This run uses the ASAP7 PDK with modified .lib files. The gates' delay, capacitance and power values were changed, so the results differ from those of the original ASAP7. The other PDK files (.lef, .gds, wire RC) are unchanged.

--- src/rtl/sevseg_pkg.sv ---
`default_nettype none
// ============================================================================
// Module      : sevseg_pkg
// Description : Shared types and constants for the 4-digit seven-segment
//               multiplexed display driver.
// Revision    : 1.0 - initial release
// ============================================================================
package sevseg_pkg;

    localparam int NUM_DIGITS = 4;
    localparam int SEG_W      = 7;

    typedef logic [SEG_W-1:0] seg_t;
    typedef logic [1:0]       dig_idx_t;

    localparam seg_t                  SEG_BLANK = 7'h7F;
    localparam logic [NUM_DIGITS-1:0] AN_BLANK  = 4'hF;

    // Active-low one-hot anode select for the given digit.
    function automatic logic [NUM_DIGITS-1:0] an_select_n(input dig_idx_t sel);
        return ~(NUM_DIGITS'(1) << sel);
    endfunction

endpackage
`default_nettype wire

--- src/rtl/sevseg_slot_timer.sv ---
`default_nettype none
// ============================================================================
// Module      : sevseg_slot_timer
// Description : Slot divider and digit index for the multiplexed display.
//               With SEVSEG_DIMMING_EN defined it also tracks the 16-phase
//               position within the lit part of each slot.
// Revision    : 1.0 - initial release
// ============================================================================
module sevseg_slot_timer
    import sevseg_pkg::*;
#(
    parameter int CLK_DIV      = 50000,
    parameter int BLANK_CYCLES = 500,
    parameter int CNT_W        = 16
) (
    input  logic             wb_clk,
    input  logic             wb_rst,
    input  logic             en,
    output logic [CNT_W-1:0] div_cnt,
    output dig_idx_t         idx,
    output logic             slot_start,
    output logic             frame_end
`ifdef SEVSEG_DIMMING_EN
    ,
    output logic [4:0]       phase
`endif
);

    localparam logic [CNT_W-1:0] SLOT_LAST = CNT_W'(CLK_DIV - 1);
    localparam logic [CNT_W-1:0] BLANK_C   = CNT_W'(BLANK_CYCLES);

    logic slot_end;

    assign slot_start = (div_cnt == '0);
    assign slot_end   = (div_cnt == SLOT_LAST);
    assign frame_end  = en && slot_end && (idx == 2'd3);

    // Disabling the display parks the scan at the start of digit 0.
    always_ff @(posedge wb_clk or posedge wb_rst) begin
        if (wb_rst) begin
            div_cnt <= '0;
            idx     <= '0;
        end else if (!en) begin
            div_cnt <= '0;
            idx     <= '0;
        end else if (slot_end) begin
            div_cnt <= '0;
            idx     <= idx + 2'd1;
        end else begin
            div_cnt <= div_cnt + CNT_W'(1);
        end
    end

`ifdef SEVSEG_DIMMING_EN
    localparam int                 LIT_CYCLES = CLK_DIV - BLANK_CYCLES;
    localparam int                 ACC_W      = CNT_W + 5;
    localparam logic [ACC_W-1:0]   LIT_C      = ACC_W'(LIT_CYCLES);

    logic [ACC_W-1:0] acc;
    logic [ACC_W-1:0] acc_nxt;
    logic [4:0]       step;

    // phase = floor(16*k / LIT_CYCLES) tracked incrementally: each lit cycle
    // adds 16 to the remainder and carries whole multiples of LIT_CYCLES.
    always_comb begin
        acc_nxt = acc + ACC_W'(16);
        step    = '0;
        for (int i = 0; i < 17; i++) begin
            if (acc_nxt >= LIT_C) begin
                acc_nxt = acc_nxt - LIT_C;
                step    = step + 5'd1;
            end
        end
    end

    always_ff @(posedge wb_clk or posedge wb_rst) begin
        if (wb_rst) begin
            phase <= '0;
            acc   <= '0;
        end else if (!en || slot_end || (div_cnt < BLANK_C)) begin
            phase <= '0;
            acc   <= '0;
        end else begin
            phase <= phase + step;
            acc   <= acc_nxt;
        end
    end
`endif

endmodule
`default_nettype wire

--- src/rtl/sevseg_mux_drv.sv ---
`default_nettype none
// ============================================================================
// Module      : sevseg_mux_drv
// Description : Time-multiplexed driver for a 4-digit common-anode seven-
//               segment display with per-slot anti-ghosting blanking.
//               Define SEVSEG_DIMMING_EN to add the brightness input.
// Revision    : 1.0 - initial release
// ============================================================================
module sevseg_mux_drv
    import sevseg_pkg::*;
#(
    parameter int CLK_DIV      = 50000,
    parameter int BLANK_CYCLES = 500,
    parameter int CNT_W        = 16
) (
    input  logic       wb_clk,
    input  logic       wb_rst,
    input  logic       en,
`ifdef SEVSEG_DIMMING_EN
    input  logic [3:0] brightness,
`endif
    input  logic [6:0] hex0,
    input  logic [6:0] hex1,
    input  logic [6:0] hex2,
    input  logic [6:0] hex3,
    output logic [6:0] seg_n,
    output logic [3:0] an_n,
    output logic       frame_tick
);

    localparam logic [CNT_W-1:0] BLANK_C = CNT_W'(BLANK_CYCLES);

    logic [CNT_W-1:0] div_cnt;
    dig_idx_t         idx;
    logic             slot_start;
    logic             frame_end;
    seg_t             hex_sel;
    seg_t             pat;
    seg_t             pat_eff;
    logic             lit;

`ifdef SEVSEG_DIMMING_EN
    logic [4:0] phase;
    logic [3:0] bright;
`endif

    sevseg_slot_timer #(
        .CLK_DIV      (CLK_DIV),
        .BLANK_CYCLES (BLANK_CYCLES),
        .CNT_W        (CNT_W)
    ) u_slot_timer (
        .wb_clk     (wb_clk),
        .wb_rst     (wb_rst),
        .en         (en),
        .div_cnt    (div_cnt),
        .idx        (idx),
        .slot_start (slot_start),
        .frame_end  (frame_end)
`ifdef SEVSEG_DIMMING_EN
        ,
        .phase      (phase)
`endif
    );

    always_comb begin
        case (idx)
            2'd0:    hex_sel = hex0;
            2'd1:    hex_sel = hex1;
            2'd2:    hex_sel = hex2;
            default: hex_sel = hex3;
        endcase
    end

    assign pat_eff = slot_start ? hex_sel : pat;

    always_comb begin
        lit = en && (div_cnt >= BLANK_C);
`ifdef SEVSEG_DIMMING_EN
        lit = lit && (phase <= {1'b0, bright});
`endif
    end

    // Pattern is latched once per slot so mid-slot register writes never tear.
    always_ff @(posedge wb_clk or posedge wb_rst) begin
        if (wb_rst) begin
            pat        <= '0;
            an_n       <= AN_BLANK;
            seg_n      <= SEG_BLANK;
            frame_tick <= 1'b0;
`ifdef SEVSEG_DIMMING_EN
            bright     <= '0;
`endif
        end else begin
            if (slot_start) begin
                pat    <= hex_sel;
`ifdef SEVSEG_DIMMING_EN
                bright <= brightness;
`endif
            end
            frame_tick <= frame_end;
            if (lit) begin
                an_n  <= an_select_n(idx);
                seg_n <= ~pat_eff;
            end else begin
                an_n  <= AN_BLANK;
                seg_n <= SEG_BLANK;
            end
        end
    end

endmodule
`default_nettype wire
--- config.mk ---
export PLATFORM = asap7
export DESIGN_NAME = sevseg_mux_drv
export DESIGN_NICKNAME = d
export VERILOG_FILES = /design/src/rtl/sevseg_pkg.sv /design/src/rtl/sevseg_slot_timer.sv /design/src/rtl/sevseg_mux_drv.sv
export SDC_FILE = /design/constraint.sdc
export NUM_CORES = 1
export LEC_CHECK = 0
export ABC_AREA = 0
export BUFFER_PORTS_ARGS = -buffer_cell BUFx2_ASAP7_75t_R
export CELL_PAD_IN_SITES_DETAIL_PLACEMENT = 1
export CELL_PAD_IN_SITES_GLOBAL_PLACEMENT = 1
export CORE_MARGIN = 1.2
export CORE_UTILIZATION = 41
export CORNER = WC
export CTS_CLUSTER_SIZE = 10
export DETAILED_ROUTE_END_ITERATION = 8
export PLACE_DENSITY_LB_ADDON = 0.1
export SLEW_MARGIN = 10
export SYNTH_ARGS = -nofsm -noshare
export SYNTH_HDL_FRONTEND = slang
export SYNTH_SLANG_ARGS = --single-unit
export TNS_END_PERCENT = 20
export WC_NLDM_LIB_FILES = /design/modified/asap7sc7p5t_AO_RVT_SS_nldm_211120.lib /design/modified/asap7sc7p5t_INVBUF_RVT_SS_nldm_220122.lib /design/modified/asap7sc7p5t_OA_RVT_SS_nldm_211120.lib /design/modified/asap7sc7p5t_SIMPLE_RVT_SS_nldm_211120.lib /design/modified/asap7sc7p5t_SEQ_RVT_SS_nldm_220123.lib
--- constraint.sdc ---
# times in ps, capacitances in fF
create_clock -name wb_clk -period 240 [get_ports wb_clk]
set_input_delay 12 -clock wb_clk [delete_from_list [all_inputs] [get_ports wb_clk]]
set_output_delay 12 -clock wb_clk [all_outputs]
set_load 1 [all_outputs]
--- asap7_excerpts/config.mk ---
# From asap7/config.mk (excerpt)
# The design's config.mk overrides what is set with ?=.
export DONT_USE_CELLS          = *x1p*_ASAP7* *xp*_ASAP7*
export DONT_USE_CELLS          += SDF* ICG*
export PLACE_DENSITY ?= 0.60
export MIN_ROUTING_LAYER       ?= M2
export MIN_CLK_ROUTING_LAYER   ?= M4
export MAX_ROUTING_LAYER       ?= M7
--- asap7_excerpts/tech.lef ---
# From asap7/lef/asap7_tech_1x_201209.lef (excerpt)
LAYER M2
  TYPE ROUTING ;
  DIRECTION HORIZONTAL ;
  WIDTH 0.018 ;
  PITCH 0.045 0.036 ;
END M2
LAYER M3
  TYPE ROUTING ;
  DIRECTION VERTICAL ;
  PITCH 0.036 ;
  WIDTH 0.018 ;
END M3
LAYER M4
  TYPE ROUTING ;
  DIRECTION HORIZONTAL ;
  PITCH 0.048 ;
  WIDTH 0.024 ;
END M4
LAYER M5
  TYPE ROUTING ;
  DIRECTION VERTICAL ;
  PITCH 0.048 ;
  WIDTH 0.024 ;
END M5
LAYER M6
  TYPE ROUTING ;
  DIRECTION HORIZONTAL ;
  PITCH 0.064 ;
  WIDTH 0.032 ;
END M6
LAYER M7
  TYPE ROUTING ;
  DIRECTION VERTICAL ;
  PITCH 0.064 ;
  WIDTH 0.032 ;
  TYPE ROUTING ;
  DIRECTION VERTICAL ;
END M7
# From asap7/lef/asap7sc7p5t_28_R_1x_220121a.lef (excerpt)
SITE asap7sc7p5t
  CLASS CORE ;
  SIZE 0.054 BY 0.270 ;
END asap7sc7p5t
--- asap7_excerpts/setRC.tcl ---
# From asap7/setRC.tcl (excerpt)
# kohm/um and fF/um, for estimates until the routed wires are extracted.
set_layer_rc -layer M2 -resistance 4.62311E-02 -capacitance 1.84542E-01
set_layer_rc -layer M3 -resistance 3.63251E-02 -capacitance 1.53955E-01
set_layer_rc -layer M4 -resistance 2.03083E-02 -capacitance 1.89434E-01
set_layer_rc -layer M5 -resistance 1.93005E-02 -capacitance 1.71593E-01
set_layer_rc -layer M6 -resistance 1.18619E-02 -capacitance 1.76146E-01
set_layer_rc -layer M7 -resistance 1.25311E-02 -capacitance 1.47030E-01
set_wire_rc -signal -resistance 3.23151E-02 -capacitance 1.73323E-01
set_wire_rc -clock -resistance 5.13971E-02 -capacitance 1.44549E-01
--- asap7_excerpts/modified/cells.lib ---
/* modified .lib: these are not the original PDK's values */
/* Excerpt of the modified library that the flow read. It holds, for a selection of cell families,
   the type with the most total area after synthesis of run 1. It also covers part of the worst
   setup path after layout of run 1. Some of that path's arcs have their delay table, with only the
   index points near the path's slews and loads. Of an arc's conditions, only those that set its
   delay on the path are kept. The other tables are samples, cut to their first index points. Units
   and nominal conditions, the same in each file, are given once. Other cells, attributes and tables
   are omitted. */
/* /design/modified/asap7sc7p5t_AO_RVT_SS_nldm_211120.lib (modified) */
library (asap7sc7p5t_AO_RVT_SS_nldm_211120) {
  delay_model : table_lookup;
  capacitive_load_unit (1,ff);
  leakage_power_unit : "1pW";
  time_unit : "1ps";
  voltage_unit : "1V";
  nom_voltage : 0.63;
  lu_table_template (delay_template_7x7_x1) {
    variable_1 : input_net_transition;
    variable_2 : total_output_net_capacitance;
  }
  power_lut_template (power_template_7x7_x1) {
    variable_1 : input_transition_time;
    variable_2 : total_output_net_capacitance;
  }
  cell (AO211x2_ASAP7_75t_R) {
    area : 0.23328;
    leakage_power () {
      value : 2589.2;
    }
    pin (Y) {
      direction : output;
      function : "(A1 * A2) + (B) + (C)";
      timing () {
        related_pin : "A1";
        timing_sense : positive_unate;
        timing_type : combinational;
        cell_rise (delay_template_7x7_x1) {
          index_1 ("5, 10, 20");
          index_2 ("1.44, 2.88, 5.76");
          values ( \
            "33.3271, 38.6453, 47.7269", \
            "34.5487, 39.8638, 48.9489", \
            "37.1984, 42.5089, 51.5899" \
          );
        }
      }
      internal_power () {
        related_pin : "C";
        when : "(!A1 * !A2 * !B)";
        rise_power (power_template_7x7_x1) {
          index_1 ("5, 10");
          index_2 ("1.44, 2.88, 5.76");
          values ( \
            "0.0712182, 0.0744743, 0.0778575", \
            "0.0688199, 0.0721224, 0.0754563" \
          );
        }
      }
    }
    pin (A1) {
      direction : input;
      capacitance : 0.86885;
    }
    pin (A2) {
      direction : input;
      capacitance : 0.817797;
    }
    pin (B) {
      direction : input;
      capacitance : 0.791042;
    }
    pin (C) {
      direction : input;
      capacitance : 0.831961;
    }
  }
}
/* /design/modified/asap7sc7p5t_INVBUF_RVT_SS_nldm_220122.lib (modified) */
library (asap7sc7p5t_INVBUF_RVT_SS_nldm_211120) {
  lu_table_template (delay_template_7x7_x1) {
    variable_1 : input_net_transition;
    variable_2 : total_output_net_capacitance;
  }
  cell (BUFx2_ASAP7_75t_R) {
    area : 0.0729;
    leakage_power () {
      value : 1546.44;
    }
    pin (Y) {
      direction : output;
      function : "A";
    }
    pin (A) {
      direction : input;
      capacitance : 0.339355;
    }
  }
  cell (BUFx6f_ASAP7_75t_R) {
    area : 0.1458;
    pin (Y) {
      direction : output;
      function : "A";
      timing () {
        related_pin : "A";
        timing_sense : positive_unate;
        timing_type : combinational;
        cell_fall (delay_template_7x7_x1) {
          index_1 ("20, 40, 80");
          index_2 ("2.88, 5.76");
          values ( \
            "16.9968, 18.9936", \
            "21.0564, 23.0668", \
            "27.0342, 29.1957" \
          );
        }
      }
    }
    pin (A) {
      direction : input;
      capacitance : 0.749891;
    }
  }
  cell (INVx1_ASAP7_75t_R) {
    area : 0.04374;
    leakage_power () {
      value : 806.16;
    }
    pin (Y) {
      direction : output;
      function : "!A";
      timing () {
        related_pin : "A";
        timing_sense : negative_unate;
        timing_type : combinational;
        cell_rise (delay_template_7x7_x1) {
          index_1 ("5, 10");
          index_2 ("0.72, 1.44");
          values ( \
            "9.93603, 14.6233", \
            "11.7055, 16.4251" \
          );
        }
      }
    }
    pin (A) {
      direction : input;
      capacitance : 0.44565;
    }
  }
}
/* /design/modified/asap7sc7p5t_OA_RVT_SS_nldm_211120.lib (modified) */
library (asap7sc7p5t_OA_RVT_SS_nldm_211120) {
  lu_table_template (delay_template_7x7_x1) {
    variable_1 : input_net_transition;
    variable_2 : total_output_net_capacitance;
  }
  power_lut_template (power_template_7x7_x1) {
    variable_1 : input_transition_time;
    variable_2 : total_output_net_capacitance;
  }
  cell (OA211x2_ASAP7_75t_R) {
    area : 0.11664;
    pin (Y) {
      direction : output;
      function : "(A1 * B * C) + (A2 * B * C)";
      timing () {
        related_pin : "B";
        timing_sense : positive_unate;
        timing_type : combinational;
        when : "(A1 * A2 * C)";
        cell_fall (delay_template_7x7_x1) {
          index_1 ("10, 20");
          index_2 ("1.44, 2.88, 5.76");
          values ( \
            "35.3398, 39.3862, 45.7447", \
            "37.4215, 41.4662, 47.8148" \
          );
        }
      }
    }
    pin (A1) {
      direction : input;
      capacitance : 0.425367;
    }
    pin (A2) {
      direction : input;
      capacitance : 0.452519;
    }
    pin (B) {
      direction : input;
      capacitance : 0.343045;
    }
    pin (C) {
      direction : input;
      capacitance : 0.352647;
    }
  }
  cell (OA21x2_ASAP7_75t_R) {
    area : 0.10206;
    pin (Y) {
      direction : output;
      function : "(A1 * B) + (A2 * B)";
      timing () {
        related_pin : "A1";
        timing_sense : positive_unate;
        timing_type : combinational;
        cell_fall (delay_template_7x7_x1) {
          index_1 ("10, 20");
          index_2 ("2.88, 5.76");
          values ( \
            "27.8748, 33.5201", \
            "29.3768, 35.0184" \
          );
        }
      }
    }
    pin (A1) {
      direction : input;
      capacitance : 0.482225;
    }
    pin (A2) {
      direction : input;
      capacitance : 0.510349;
    }
    pin (B) {
      direction : input;
      capacitance : 0.499712;
    }
  }
  cell (OAI21x1_ASAP7_75t_R) {
    area : 0.11664;
    leakage_power () {
      value : 1909.21;
    }
    pin (Y) {
      direction : output;
      function : "(!A1 * !A2) + (!B)";
      internal_power () {
        related_pin : "B";
        when : "(!A1 * A2)";
        rise_power (power_template_7x7_x1) {
          index_1 ("5, 10");
          index_2 ("0.72, 1.44, 2.88");
          values ( \
            "0.247297, 0.250391, 0.253107", \
            "0.242902, 0.245989, 0.250367" \
          );
        }
      }
    }
    pin (A1) {
      direction : input;
      capacitance : 0.966546;
    }
    pin (A2) {
      direction : input;
      capacitance : 0.821905;
    }
    pin (B) {
      direction : input;
      capacitance : 1.09751;
    }
  }
}
/* /design/modified/asap7sc7p5t_SIMPLE_RVT_SS_nldm_211120.lib (modified) */
library (asap7sc7p5t_SIMPLE_RVT_SS_nldm_211120) {
  lu_table_template (delay_template_7x7_x1) {
    variable_1 : input_net_transition;
    variable_2 : total_output_net_capacitance;
  }
  cell (AND3x1_ASAP7_75t_R) {
    area : 0.08748;
    leakage_power () {
      value : 1658.58;
    }
    pin (Y) {
      direction : output;
      function : "(A * B * C)";
      timing () {
        related_pin : "A";
        timing_sense : positive_unate;
        timing_type : combinational;
        cell_rise (delay_template_7x7_x1) {
          index_1 ("5, 10");
          index_2 ("0.72, 1.44");
          values ( \
            "19.0942, 22.5677", \
            "19.8149, 23.2679" \
          );
        }
      }
    }
    pin (A) {
      direction : input;
      capacitance : 0.477341;
    }
    pin (B) {
      direction : input;
      capacitance : 0.444686;
    }
    pin (C) {
      direction : input;
      capacitance : 0.443998;
    }
  }
  cell (NAND2x1_ASAP7_75t_R) {
    area : 0.08748;
    leakage_power () {
      value : 632.338;
    }
    pin (Y) {
      direction : output;
      function : "(!A) + (!B)";
      timing () {
        related_pin : "A";
        timing_sense : negative_unate;
        timing_type : combinational;
        cell_rise (delay_template_7x7_x1) {
          index_1 ("5, 10, 20");
          index_2 ("0.72, 1.44");
          values ( \
            "11.6241, 15.3099", \
            "12.9009, 16.6184", \
            "15.6481, 19.343" \
          );
        }
      }
    }
    pin (A) {
      direction : input;
      capacitance : 0.795413;
    }
    pin (B) {
      direction : input;
      capacitance : 0.795022;
    }
  }
  cell (NOR2x1_ASAP7_75t_R) {
    area : 0.08748;
    leakage_power () {
      value : 1149.65;
    }
    pin (Y) {
      direction : output;
      function : "(!A * !B)";
      timing () {
        related_pin : "A";
        timing_sense : negative_unate;
        timing_type : combinational;
        cell_rise (delay_template_7x7_x1) {
          index_1 ("5, 10");
          index_2 ("0.72, 1.44, 2.88");
          values ( \
            "14.6419, 19.5245, 29.1832", \
            "16.3556, 21.2745, 30.9728" \
          );
        }
      }
    }
    pin (A) {
      direction : input;
      capacitance : 0.770968;
    }
    pin (B) {
      direction : input;
      capacitance : 0.783636;
    }
  }
  cell (OR3x1_ASAP7_75t_R) {
    area : 0.08748;
    leakage_power () {
      value : 805.166;
    }
    pin (Y) {
      direction : output;
      function : "(A) + (B) + (C)";
      timing () {
        related_pin : "A";
        timing_sense : positive_unate;
        timing_type : combinational;
        cell_fall (delay_template_7x7_x1) {
          index_1 ("5, 10, 20");
          index_2 ("1.44, 2.88");
          values ( \
            "29.7601, 35.6332", \
            "30.2504, 36.1223", \
            "31.6886, 37.5518" \
          );
        }
      }
    }
    pin (A) {
      direction : input;
      capacitance : 0.554671;
    }
    pin (B) {
      direction : input;
      capacitance : 0.516012;
    }
    pin (C) {
      direction : input;
      capacitance : 0.516538;
    }
  }
  cell (OR4x1_ASAP7_75t_R) {
    area : 0.10206;
    pin (Y) {
      direction : output;
      function : "(A) + (B) + (C) + (D)";
      timing () {
        related_pin : "D";
        timing_sense : positive_unate;
        timing_type : combinational;
        cell_fall (delay_template_7x7_x1) {
          index_1 ("20, 40");
          index_2 ("1.44, 2.88");
          values ( \
            "42.9149, 49.4767", \
            "44.9911, 51.5478" \
          );
        }
      }
    }
    pin (A) {
      direction : input;
      capacitance : 0.559528;
    }
    pin (B) {
      direction : input;
      capacitance : 0.514979;
    }
    pin (C) {
      direction : input;
      capacitance : 0.510912;
    }
    pin (D) {
      direction : input;
      capacitance : 0.530195;
    }
  }
  cell (TIEHIx1_ASAP7_75t_R) {
    area : 0.04374;
    leakage_power () {
      value : 0.733538;
    }
    pin (H) {
      direction : output;
      function : "1";
    }
  }
  cell (XOR2x2_ASAP7_75t_R) {
    area : 0.16038;
    leakage_power () {
      value : 2666.14;
    }
    pin (Y) {
      direction : output;
      function : "(A * !B) + (!A * B)";
      timing () {
        related_pin : "A";
        timing_sense : positive_unate;
        timing_type : combinational;
        when : "!B";
        cell_rise (delay_template_7x7_x1) {
          index_1 ("5, 10, 20");
          index_2 ("1.44, 2.88, 5.76");
          values ( \
            "20.0859, 23.7985, 30.1952", \
            "20.9716, 24.6762, 31.0684", \
            "22.4973, 26.2018, 32.5837" \
          );
        }
      }
    }
    pin (A) {
      direction : input;
      capacitance : 0.804892;
    }
    pin (B) {
      direction : input;
      capacitance : 0.856098;
    }
  }
}
/* /design/modified/asap7sc7p5t_SEQ_RVT_SS_nldm_220123.lib (modified) */
library (asap7sc7p5t_SEQ_RVT_SS_nldm_220123) {
  lu_table_template (delay_template_7x7) {
    variable_1 : input_net_transition;
    variable_2 : total_output_net_capacitance;
  }
  power_lut_template (passive_power_template_7x1) {
    variable_1 : input_transition_time;
  }
  cell (DFFASRHQNx1_ASAP7_75t_R) {
    area : 0.37908;
    leakage_power () {
      value : 2642.9;
    }
    pin (QN) {
      direction : output;
      function : "IQN";
      timing () {
        related_pin : "CLK";
        timing_sense : non_unate;
        timing_type : rising_edge;
        cell_fall (delay_template_7x7) {
          index_1 ("20, 40");
          index_2 ("1.44, 2.88, 5.76");
          values ( \
            "60.947, 70.0371, 83.1859", \
            "65.3658, 74.4621, 87.6019" \
          );
        }
      }
    }
    pin (CLK) {
      direction : input;
      capacitance : 0.290768;
      internal_power () {
        when : "(!D * !RESETN * !SETN * !QN)";
        rise_power (passive_power_template_7x1) {
          index_1 ("5, 10, 20");
          values ( \
            "0.161324, 0.160129, 0.158237" \
          );
        }
      }
    }
    pin (D) {
      direction : input;
      capacitance : 0.353633;
    }
    pin (RESETN) {
      direction : input;
      capacitance : 0.471697;
    }
    pin (SETN) {
      direction : input;
      capacitance : 0.687695;
    }
    ff (IQN,IQNN) {
      clear : "!SETN";
      clocked_on : "CLK";
      next_state : "!D";
      preset : "!RESETN";
    }
  }
}
The following results are with the modified .lib, not the original.
==> The excerpt's cells in the synthesized netlist of run 1 <==
{ "synth_cell_usage": {"columns": ["cell", "count", "area_um2"], "rows": [
  ["DFFASRHQNx1", 37, 14.026],
  ["AO211x2", 7, 1.633],
  ["OAI21x1", 13, 1.516],
  ["AND3x1", 17, 1.487],
  ["BUFx2", 20, 1.458],
  ["NAND2x1", 15, 1.312],
  ["OR3x1", 14, 1.225],
  ["INVx1", 26, 1.137],
  ["OA211x2", 9, 1.050],
  ["OA21x2", 8, 0.816],
  ["OR4x1", 7, 0.714],
  ["XOR2x2", 2, 0.321],
  ["BUFx6f", 2, 0.292],
  ["NOR2x1", 3, 0.262],
  ["TIEHIx1", 1, 0.044],
  ["types not in the excerpt (11)", 40, 4.082],
  ["all cells", 221, 31.376]
]} }

==> Worst setup path after layout of run 1, arc by arc <==
Loads are pin plus wire capacitance. Wire resistance can move a delay away from a plain table lookup.
{ "layout_launch": {"path_type": "reg-to-reg", "launch_clock_arrival_ps": 38.8} }
{ "layout_path_arcs": {"columns": ["cell", "pins", "edge_in_out", "input_wire_delay_ps", "input_transition_ps", "fanout", "load_cap_fF", "arc_delay_ps"], "rows": [
  ["DFFASRHQNx1", "CLK to QN", "rise to fall", 0.0, 24.2, 2, 1.74, 63.7],
  ["OR4x1", "D to Y", "fall to fall", 0.2, 31.1, 3, 2.59, 49.1],
  ["BUFx6f", "A to Y", "fall to fall", 0.4, 27.7, 7, 5.45, 20.0],
  ["OR3x1", "A to Y", "fall to fall", 1.0, 10.7, 2, 1.48, 30.5],
  ["OA21x2", "A1 to Y", "fall to fall", 0.1, 17.3, 6, 3.37, 29.8],
  ["OA211x2", "B to Y", "fall to fall", 0.3, 18.2, 1, 0.40, 34.1]
]} }
{ "layout_path_end": {"arrival_ps": 267.9, "required_time_ps": 274.0, "path_slack_ps": 6.0} }

The following results are with the modified .lib, not the original.
==> flow_metrics.py, run 1 <==
metrics = {
    "setup_path": {
        "rr_worst_depth": 5,
        "cp_max_fo": 7,
        "r2r-end": "u_slot_timer.div_cnt[14]",
        "crit_chain": "OR4x1 -> BUFx6f -> OR3x1 -> OA21x2 -> OA211x2",
        "worst-endpoint-arrival_ps": 268,
        "cp-end-kind": "flip-flop",
        "crit_slowest_cell": "DFFASRHQNx1",
        "rr_startpoint": "u_slot_timer.div_cnt[0]",
        "r2r_setup_slack_ps": 6,
        "critical_path_class": "reg -> reg",
        "worstPathRequired_ps": 274,
        "cp-start-kind": "flip-flop",
        "slowest_delay_ps": 64,
    },
    "detailed_routing": {
        "drcViolationCount": 0,
        "first_iter_violations": 40,
        "num_vias": 2239,
        "routed_via_density": 5.97,
        "ant_nets": 0,
        "routed_wl_um": 628,
        "firstDrtPassIters": 2,
        "wl_per_cell_um": 1.67,
    },
    "flow_run": {
        "drv_cap": 0,
    },
    "pwr": {
        "cellPowerDensity_nw_per_um2": 4540,
        "leakage_nw": 422,
        "vdd_ir_drop_max_uv": 1110,
    },
    "logic_synthesis": {
        "syn-mean-instance-area_um2": 0.142,
        "seq_area_frac_synth_pct": 44.7,
        "yosys_register_bits": 37,
        "synth_flop_cell": "DFFASRHQNx1",
        "synthArstFlopShare_pct": 100,
        "syn_area_um2": 31.4,
        "synth_cells": 221,
        "ys_warn_count": 1,
        "synth_cell_types": 26,
    },
    "final_layout": {
        "nNetsFinal": 344,
        "multi_input_area_um2": 14.2,
        "regArea_um2": 14.0,
        "fillCellCount": 546,
        "fin_cells": 375,
        "layout-area-overhead-vs-synth_pct": 31.0,
        "final_area_um2": 41.1,
        "num_antenna_cells": 0,
        "drive_gt1_share_pct": 40.3,
    },
    "placed_design": {
        "globalplace.congestion": 0.554,
        "dp_cells": 364,
        "port_buffers": 42,
        "postPlaceCellArea_um2": 40.1,
        "dp.final_hpwl_um": 494,
    },
    "die": {
        "start_util_pct": 43.1,
        "dieArea_um2": 124,
        "die_w_um": 11.1,
        "core_area_um2": 72.8,
        "io_pins": 43,
        "rows": 31,
        "fp.dieH_um": 11.1,
    },
    "global_route": {
        "grt_start_max_net_pins": 38,
        "overflow": 0,
        "grt_pass1_wl_um": 1020,
        "grt_pass1_vias": 2266,
        "grt_usage_pct": 6.43,
    },
    "status": {
        "status": "finished clean",
    },
    "worst_hold_path": {
        "hold_path.class": "in -> async",
    },
    "timing": {
        "hold_viol": 0,
        "fin_crit_ps": 234,
        "drv_slew": 0,
        "skew_ps": 3.23,
        "fmax_ghz": 4.27,
        "relSlewSlack_pct": 84.3,
        "finalCritPeriodShare_pct": 97.5,
        "worst_pin_slew_ps": 50.1,
        "finalSetupViolations": 0,
    },
    "clocking": {
        "cts-resized-gates": 0,
        "clockBufferDepth": 2,
        "cts_made_buffers": 5,
        "cts_tree": "built",
        "clock_sinks": 37,
        "h-tree-depth": 2,
        "clk_latency_ps": 39,
        "clk_pin_slew_worst_paths_ps": 24,
        "clockRootBuffer": "BUFx2",
    },
}
==> worst max-delay path: cells and delay by family, from the launching register on <==
kind            cells  cell delay (ps)
simple gates        2               80
buf+inv             1               20
flops               1               64
compound gates      2               64
==> kinds of logic after synthesis <==
kind of cell / synth area share, %
flops: 44.7
other cells: 0.139
xor+xnor: 1.02
simple gates: 21.8
compound gates: 21.9
buf+inv: 10.4
==> sequential cells by signal, indices dropped and copies added (netlist names) <==
signal,flops
pat,7
frame_tick,1
an_n,4
u_slot_timer.idx,2
u_slot_timer.div_cnt,16
seg_n,7
==> synth_stat cells (3+ instances only) <==
master | number | area (um2)
NAND2x1 | 15 | 1.31
AND3x1 | 17 | 1.49
OA21x2 | 8 | 0.816
AO211x2 | 7 | 1.63
BUFx3 | 3 | 0.262
OAI21x1 | 13 | 1.52
AOI21x1 | 7 | 0.816
AND4x1 | 3 | 0.306
OR4x1 | 7 | 0.714
OA211x2 | 9 | 1.05
INVx1 | 26 | 1.14
AND2x2 | 5 | 0.437
DFFASRHQNx1 | 37 | 14.0
OR2x2 | 9 | 0.787
AO21x1 | 8 | 0.700
OR3x1 | 14 | 1.22
NOR2x1 | 3 | 0.262
BUFx2 | 20 | 1.46
==> through the flow <==
| stage | setup slack [ps] | utilization (%) | total power, mW | hold WS (ps) | TNS (ps) |
|---|---|---|---|---|---|
| 2_1_floorplan | -14.3 | - | 0.116 | 42.5 | -16.1 |
| 3_5_place_dp | 5.61 | 55.1 | 0.129 | 36.8 | 0 |
| 3_3_place_gp | 8.39 | 55.1 | 0.128 | 36.3 | 0 |
| 5_1_grt | -0.123 | 56.5 | 0.196 | 6.22 | -0.123 |
| 4_1_cts | 2.65 | 56.1 | 0.189 | 8.46 | 0 |
| 6_report | 6.02 | 56.5 | 0.187 | 7.92 | 0 |
==> metal layers <==
layer	track usage [%]	routed length, um	vias to the layer above
M3	11.9	293	101
M1	-	-	879
M7	0	0	-
M4	2.27	45	29
M2	14.2	249	1230
M6	0	0	0
M5	3.23	39	0
==> power by group <==
| group | internal [mW] | switching [mW] | leakage (nW) |
|---|---|---|---|
| combinational | 0.0185 | 0.0219 | 356 |
| sequential | 0.0843 | 0.00203 | 57.7 |
| clock | 0.0253 | 0.0342 | 7.35 |
==> how the worst max path moves through the flow <==
stage                            startpoint                        to  depth (start not counted)
floorplan           u_slot_timer.div_cnt[5]  u_slot_timer.div_cnt[13]                          7
global placement    u_slot_timer.div_cnt[3]  u_slot_timer.div_cnt[14]                          5
detailed placement  u_slot_timer.div_cnt[3]  u_slot_timer.div_cnt[14]                          5
CTS                 u_slot_timer.div_cnt[3]  u_slot_timer.div_cnt[14]                          5
global route        u_slot_timer.div_cnt[5]  u_slot_timer.div_cnt[14]                          5
finish              u_slot_timer.div_cnt[0]  u_slot_timer.div_cnt[14]                          5
==> placed cells by master (no fill, tap or decap), types with 9 or more instances in the layout <==
cell type	Yosys	layout
BUFx2	20	50
DFFASRHQNx1	37	37
TIEHIx1	1	37
BUFx6f	2	31
INVx1	26	25
AND3x1	17	17
NAND2x1	15	15
OR3x1	14	14
OAI21x1	13	13
OR2x2	9	9
OA211x2	9	9
==> layout make-up <==
class                      count  area share, %
multi-input combinational    131           34.5
tap                           62           4.40
timing repair buffer          75           18.8
inverter                      26           2.80
sequential                    37           34.1
clock buffer                   7           1.49
tie                           37           3.94
==> repair_timing <==
| action | in CTS | in global routing |
|---|---|---|
| endpoints found under the hold margin | 45 | 0 |
| endpoints found under the setup margin | 0 | 1 |
| hold buffers | 2 | 0 |
| setup buffers | 0 | 2 |
Power figures use the tool's default switching activity.
==> inputs of run 2 (changes only) <==
ABC_AREA = 1   (was 0)
CORE_ASPECT_RATIO = 0.7   (was default)
The following results are with the modified .lib, not the original.
==> run 2 against run 1 <==
Maximum frequency is 5.2% higher. Clock power up 36%. Non-clock buffer count decreased by 16. Core utilization is 4.6 points lower. Synthesized cell count up 24%. Worst hold slack worse by 2.1 ps. First-iteration DRC count down 25%. Sequential power grew 12%. Clock skew is 0.75 ps lower. Worst setup slack improved by 12 ps. Cell count rose by 11%. Flip-flop and latch count did not move.
==> flow_metrics.py, run 2 <==
metrics = {
    "setup_path": {
        "crit_slowest_cell": "DFFASRHQNx1",
        "rr_worst_depth": 6,
        "cp-start-kind": "flip-flop",
        "cp_max_fo": 5,
        "cp_num_buf_inv": 1,
        "slowest_delay_ps": 74,
        "crit_path_end": "u_slot_timer.div_cnt[4]",
        "rr_startpoint": "u_slot_timer.div_cnt[9]",
        "critical_path_class": "reg -> reg",
        "cp-end-kind": "flip-flop",
        "crit_family": "simple AND/OR/NAND/NOR gates",
        "r2r_setup_slack_ps": 18,
        "r2r-end": "u_slot_timer.div_cnt[4]",
        "crit_start": "u_slot_timer.div_cnt[9]",
        "worstPathRequired_ps": 262,
        "path_depth": 6,
        "worst-endpoint-arrival_ps": 244,
        "crit_chain": "NOR2x2 -> AND2x2 -> NAND2x1 -> OAI21x1 -> INVx4 -> AND3x2",
    },
    "clocking": {
        "cts_hold_buffers": 2,
        "cts-resized-gates": 0,
        "cts_made_buffers": 5,
        "clock_sinks": 37,
        "clockRootBuffer": "BUFx4",
        "clockBufferDepth": 2,
        "h-tree-depth": 2,
        "cts_tree": "built",
        "clk_pin_slew_worst_paths_ps": 17,
        "cts_setup_buffers": 0,
        "clk_latency_ps": 42,
    },
    "die": {
        "dieArea_um2": 138,
        "start_util_pct": 42.6,
        "core_area_um2": 83.7,
        "io_pins": 43,
        "fp.dieH_um": 10.2,
        "die_w_um": 13.5,
        "rows": 28,
    },
    "logic_synthesis": {
        "synth_area_leaders": "DFFASRHQNx1, NAND2x1, OAI21x1",
        "yosys_register_bits": 37,
        "seq_area_frac_synth_pct": 39.4,
        "synth_cell_types": 24,
        "yosysMostFrequentCell": "NAND2x1",
        "synth_flop_cell": "DFFASRHQNx1",
        "syn-mean-instance-area_um2": 0.131,
        "synth_top_area_cell": "DFFASRHQNx1",
        "ys_warn_count": 1,
        "synthArstFlopShare_pct": 100,
        "syn_area_um2": 35.6,
        "yosysTopAreaCellShare_pct": 39.4,
        "ys_top_cells_by_count": "NAND2x1, INVx1, DFFASRHQNx1",
        "synth_cells": 273,
    },
    "placed_design": {
        "port_buffers": 42,
        "dp.final_hpwl_um": 575,
        "globalplace.congestion": 0.563,
    },
    "final_layout": {
        "top_regs": "u_slot_timer.div_cnt x16, pat x7, seg_n x7",
        "layout-area-overhead-vs-synth_pct": 22.0,
        "regMostFlops": "u_slot_timer.div_cnt",
        "drive_gt1_share_pct": 33.2,
        "fillCellCount": 610,
        "nNetsFinal": 392,
        "layout_common_cells": "BUFx2, NAND2x1, INVx1, DFFASRHQNx1, TIEHIx1",
        "largest_reg_flops": 16,
        "final_common_cell": "BUFx2",
        "num_antenna_cells": 0,
    },
    "timing": {
        "relSlewSlack_pct": 77.9,
        "finalCritPeriodShare_pct": 92.7,
        "fin_crit_ps": 222,
        "finalSetupViolations": 0,
        "skew_ps": 2.48,
        "fin_tns_setup_ps": 0,
        "hold_viol": 0,
        "worst_pin_slew_ps": 70.7,
        "rsz0062_at_grt": "no",
        "hold_ws_ps": 5.77,
        "drv_slew": 0,
        "fmax_ghz": 4.50,
    },
    "status": {
        "status": "finished clean",
    },
    "detailed_routing": {
        "first_iter_violations": 30,
        "ant_nets": 0,
        "wl_per_cell_um": 1.71,
        "num_vias": 2409,
        "routed_via_density": 5.78,
        "firstDrtPassIters": 3,
        "routed_wl_um": 711,
        "drcViolationCount": 0,
    },
    "pwr": {
        "power_frac_seq_pct": 38.7,
        "power_frac_clock_pct": 32.5,
        "p_int_mw": 0.164,
        "vdd_ir_drop_max_uv": 3060,
        "leakage_nw": 434,
        "cellPowerDensity_nw_per_um2": 5730,
        "p_sw_mw": 0.0849,
        "switching_share_pct": 34.1,
        "comb_power_share_pct": 28.8,
    },
    "global_route": {
        "grt_pass1_vias": 2406,
        "grt_start_max_net_pins": 38,
        "grt_usage_pct": 6.68,
        "grt_pass1_wl_um": 1160,
        "overflow": 0,
    },
    "worst_hold_path": {
        "hold_path.class": "in -> async",
    },
    "flow_run": {
        "drv_cap": 0,
    },
}
==> run 2: cell types whose count changed after synthesis, sizes merged, moves of 10 or more <==
cell   previous run  this run
AND2              5        32
AND3             17        33
BUF              26        14
INV              26        41
NAND2            15        42
NOR2              4        23
OAI21            13        23
OR3              14         0
==> run 2: routing by layer <==
| metal | up-vias | wire length, um | global-route usage [%] |
|---|---|---|---|
| M5 | 0 | 27 | 2.13 |
| M2 | 1307 | 329 | 17.1 |
| M4 | 22 | 55 | 2.24 |
| M6 | 0 | 0 | 0 |
| M7 | - | 0 | 0 |
| M1 | 982 | - | - |
| M3 | 98 | 299 | 11.3 |
==> run 2: worst register-to-register path, stage delays in order, from the launching register on <==
cell and delay, ps:
DFFASRHQNx1 74, NOR2x2 33, AND2x2 22, NAND2x1 14, OAI21x1 15, INVx4 19
AND3x2 24
==> run 2: cell type report <==
type	instances	area [um2]	share of cell area, %
Inverter	41	1.88	4.33
Clock buffer	7	0.948	2.18
Tap cell	56	1.63	3.76
Multi-Input combinational cell	180	18.0	41.3
Tie cell	37	1.62	3.72
Timing Repair Buffer	59	5.39	12.4
Sequential cell	37	14.0	32.3
==> run 2: stage by stage <==
stage / utilization, % / cells / power [mW] / instance area [um2] / setup WS, ps
after detailed placement: 50.6 / 408 / 0.170 / 42.4 / 20.4
after CTS: 52.0 / 417 / 0.252 / 43.5 / 17.0
final: 52.0 / 417 / 0.249 / 43.5 / 17.6
after global routing: 52.0 / 417 / 0.262 / 43.5 / 10.2
after global placement: 50.6 / 408 / 0.169 / 42.4 / 19.4
after floorplan: - / 309 / 0.155 / 37.2 / 23.0
==> run 2: logic make-up (layout without fill, tap and decap cells) <==
logic type	count (synthesis)	count (layout)	synth area share, %
other cells	1	37	0.123
xor+xnor	2	2	0.900
buf+inv	55	107	10.1
simple gates	134	134	35.7
compound gates	44	44	13.9
flops	37	37	39.4
==> run 2: power groups by stage <==
stage | Combinational (mW) | Sequential [mW] | Clock (mW)
2_1_floorplan | 0.0588 | 0.0964 | 0
3_3_place_gp | 0.0711 | 0.0977 | 0
3_5_place_dp | 0.0718 | 0.0980 | 0
4_1_cts | 0.0722 | 0.0966 | 0.0836
5_1_grt | 0.0774 | 0.0970 | 0.0878
6_report | 0.0717 | 0.0965 | 0.0810
==> run 2: worst min-delay path by stage <==
stage	from	to	depth (start not counted)
3_5_place_dp	wb_rst	u_slot_timer.div_cnt[8]	3
4_1_cts	wb_rst	pat[1]	4
5_1_grt	wb_rst	pat[1]	4
6_report	wb_rst	seg_n[5]	4
2_1_floorplan	en	u_slot_timer.idx[0]	3
3_3_place_gp	wb_rst	pat[1]	3
==> inputs of run 3 (changes only) <==
ABC_AREA = default   (was 1)
CORE_UTILIZATION = 45   (was 41)
HOLD_SLACK_MARGIN = 12.0   (was default)
clock period = 220 ps   (was 240 ps; I/O delays follow)
The following results are with the modified .lib, not the original.
==> run 3 against run 2 <==
The run now ends with negative setup slack unresolved. Combinational power shrank 31%. Cell count fell by 11%. Critical path depth decreased by 1. Via count down 1.7%. Worst hold slack better by 10 ps. Register-to-register slack worse by 34 ps. Total power fell by 15%. Clock skew increased by 0.52 ps. Wire length fell by 6.0%. Critical path type unchanged. Largest power group unchanged. Highest routed layer unchanged.
==> flow_metrics.py, run 3 (synthesized netlist as in run 1, its figures left out) <==
metrics = {
    "final_layout": {
        "regArea_um2": 14.0,
        "fin_cells": 372,
        "fillCellCount": 506,
        "final_area_um2": 42.1,
        "final_util_pct": 62.8,
        "drive_gt1_share_pct": 41.9,
        "layout-area-overhead-vs-synth_pct": 34.2,
        "multi_input_area_um2": 14.2,
        "num_antenna_cells": 0,
        "final_common_cell": "BUFx2",
        "layout_common_cells": "BUFx2, DFFASRHQNx1, TIEHIx1, BUFx6f, INVx1",
        "nNetsFinal": 352,
        "regMostFlops": "u_slot_timer.div_cnt",
        "top_regs": "u_slot_timer.div_cnt x16, pat x7, seg_n x7",
        "largest_reg_flops": 16,
    },
    "worst_hold_path": {
        "hold_path_depth": 4,
        "hold_path_end": "u_slot_timer.div_cnt[12]",
        "min-delay-start": "en",
        "hold_path.class": "in -> reg",
    },
    "timing": {
        "fmax_ghz": 4.22,
        "rsz0062_at_grt": "yes",
        "setup_ws_ps": -16.8,
        "hold_viol": 0,
        "fin_tns_setup_ps": -169,
        "finalSetupViolations": 22,
        "finalCritPeriodShare_pct": 108,
        "worst_pin_slew_ps": 90.2,
        "relSlewSlack_pct": 71.8,
        "skew_ps": 3.00,
        "fin_crit_ps": 237,
        "drv_slew": 0,
        "hold_ws_ps": 16.1,
    },
    "clocking": {
        "clk_pin_slew_worst_paths_ps": 26,
        "clk_latency_ps": 39,
        "clockBufferDepth": 2,
        "clock_sinks": 37,
        "clockRootBuffer": "BUFx2",
        "h-tree-depth": 2,
        "cts_made_buffers": 5,
        "cts_tree": "built",
    },
    "pwr": {
        "p_int_mw": 0.143,
        "comb_power_share_pct": 23.4,
        "power_frac_seq_pct": 44.7,
        "cellPowerDensity_nw_per_um2": 5000,
        "p_sw_mw": 0.0677,
        "switching_share_pct": 32.1,
        "p_total_mw": 0.211,
        "leakage_nw": 449,
        "power_frac_clock_pct": 32.0,
        "vdd_ir_drop_max_uv": 2350,
    },
    "detailed_routing": {
        "firstDrtPassIters": 4,
        "routed_via_density": 6.37,
        "drcViolationCount": 0,
        "ant_nets": 0,
        "wl_m4_um": 58,
        "wl_m2_um": 286,
        "first_iter_violations": 59,
        "num_vias": 2369,
        "routed_wl_um": 668,
        "wl_per_cell_um": 1.80,
        "route.m3.wl_um": 293,
    },
    "global_route": {
        "busiest_layer": "M2",
        "grt_start_max_net_pins": 26,
        "overflow": 0,
        "grt_usage_pct": 7.33,
        "gr-usage-m3_pct": 12.7,
        "grt_pass1_vias": 2245,
        "m2_usage_pct": 18.1,
        "grt_use_m4_pct": 2.70,
        "grt_pass1_wl_um": 1090,
    },
    "die": {
        "core_area_um2": 67.1,
        "die_w_um": 12.4,
        "io_pins": 43,
        "dieArea_um2": 116,
        "fp.dieH_um": 9.39,
        "start_util_pct": 46.8,
        "rows": 25,
    },
    "placed_design": {
        "port_buffers": 42,
        "dp.final_hpwl_um": 519,
        "dp_cells": 356,
        "globalplace.congestion": 0.550,
        "postPlaceCellArea_um2": 40.3,
        "place_ws_ps": -14.6,
    },
    "setup_path": {
        "rr_worst_depth": 5,
        "crit_chain": "OR4x1 -> OR4x1 -> BUFx6f -> OAI21x1 -> OA211x2",
        "cp_max_fo": 5,
        "crit_slowest_cell": "DFFASRHQNx1",
        "crit_family": "simple AND/OR/NAND/NOR gates",
        "cp-start-kind": "flip-flop",
        "timing.critical_path.mode_cell": "OR4x1",
        "rr_startpoint": "u_slot_timer.div_cnt[3]",
        "cp-end-kind": "flip-flop",
        "r2r_setup_slack_ps": -17,
        "r2r-end": "u_slot_timer.div_cnt[14]",
        "cp_num_buf_inv": 1,
        "slowest_delay_ps": 63,
        "critical_path_class": "reg -> reg",
        "worst-endpoint-arrival_ps": 256,
        "worstPathRequired_ps": 239,
    },
    "status": {
        "failed_checks": "negative setup slack",
        "status": "finished with violations",
    },
    "flow_run": {
        "drv_cap": 0,
    },
}
## run 3: cell count changes in the layout (fill, tap and decap cells not counted), moves of 7 or more
cell,before,now
OR3x1,0,14
AND3x1,29,17
OR2x2,0,9
AND2x2,23,4
NOR2x1,20,3
OA211x2,0,9
BUFx6f,15,37
NAND2x1,42,15
AND2x4,9,1
AO211x2,0,7
OAI21x1,23,13
INVx1,37,25
OR4x1,0,7
## run 3: worst max-delay path by stage
stage                                           to  slack, ps               startpoint  depth (start not counted)
after floorplan           u_slot_timer.div_cnt[13]        -34  u_slot_timer.div_cnt[5]                          7
after global placement         u_slot_timer.idx[1]        -12  u_slot_timer.div_cnt[3]                          6
after detailed placement       u_slot_timer.idx[1]        -15  u_slot_timer.div_cnt[3]                          6
after CTS                      u_slot_timer.idx[1]        -14  u_slot_timer.div_cnt[1]                          6
after global routing           u_slot_timer.idx[1]        -22  u_slot_timer.div_cnt[0]                          6
final                     u_slot_timer.div_cnt[14]        -17  u_slot_timer.div_cnt[3]                          5
## run 3: final cells by class
type	count	share of cell area [%]
inverter	26	2.74
sequential	37	33.3
multi-input combinational	131	33.8
clock inverter	2	0.346
clock buffer	6	1.28
tap	50	3.46
timing repair buffer	83	21.2
tie	37	3.84
## run 3: power by group through the flow
stage / combinational, mW / sequential (mW) / clock [mW]
after CTS: 0.0487 / 0.0942 / 0.0681
after floorplan: 0.0316 / 0.0956 / 0
after detailed placement: 0.0468 / 0.0962 / 0
final: 0.0492 / 0.0941 / 0.0673
after global routing: 0.0529 / 0.0945 / 0.0726
after global placement: 0.0463 / 0.0960 / 0
## run 3: layer usage
metal / vias up / part of all wire (%)
M1: 896 / -
M2: 1326 / 43
M4: 27 / 8.7
M7: - / 0
M6: 0 / 0
M5: 0 / 4.3
M3: 120 / 44
## run 3: tightest hold or removal path, stage by stage
cell	delay, ps
BUFx2	14
BUFx2	17
BUFx6f	17
AND3x1	12
## run 3: repair_timing
action / CTS / global route
resized for setup: 1 / 1
pin swaps: 20 / 5
hold buffers: 3 / 0
setup endpoints to repair: 22 / 24
setup buffers: 5 / 0
endpoints found under the hold margin: 25 / 0
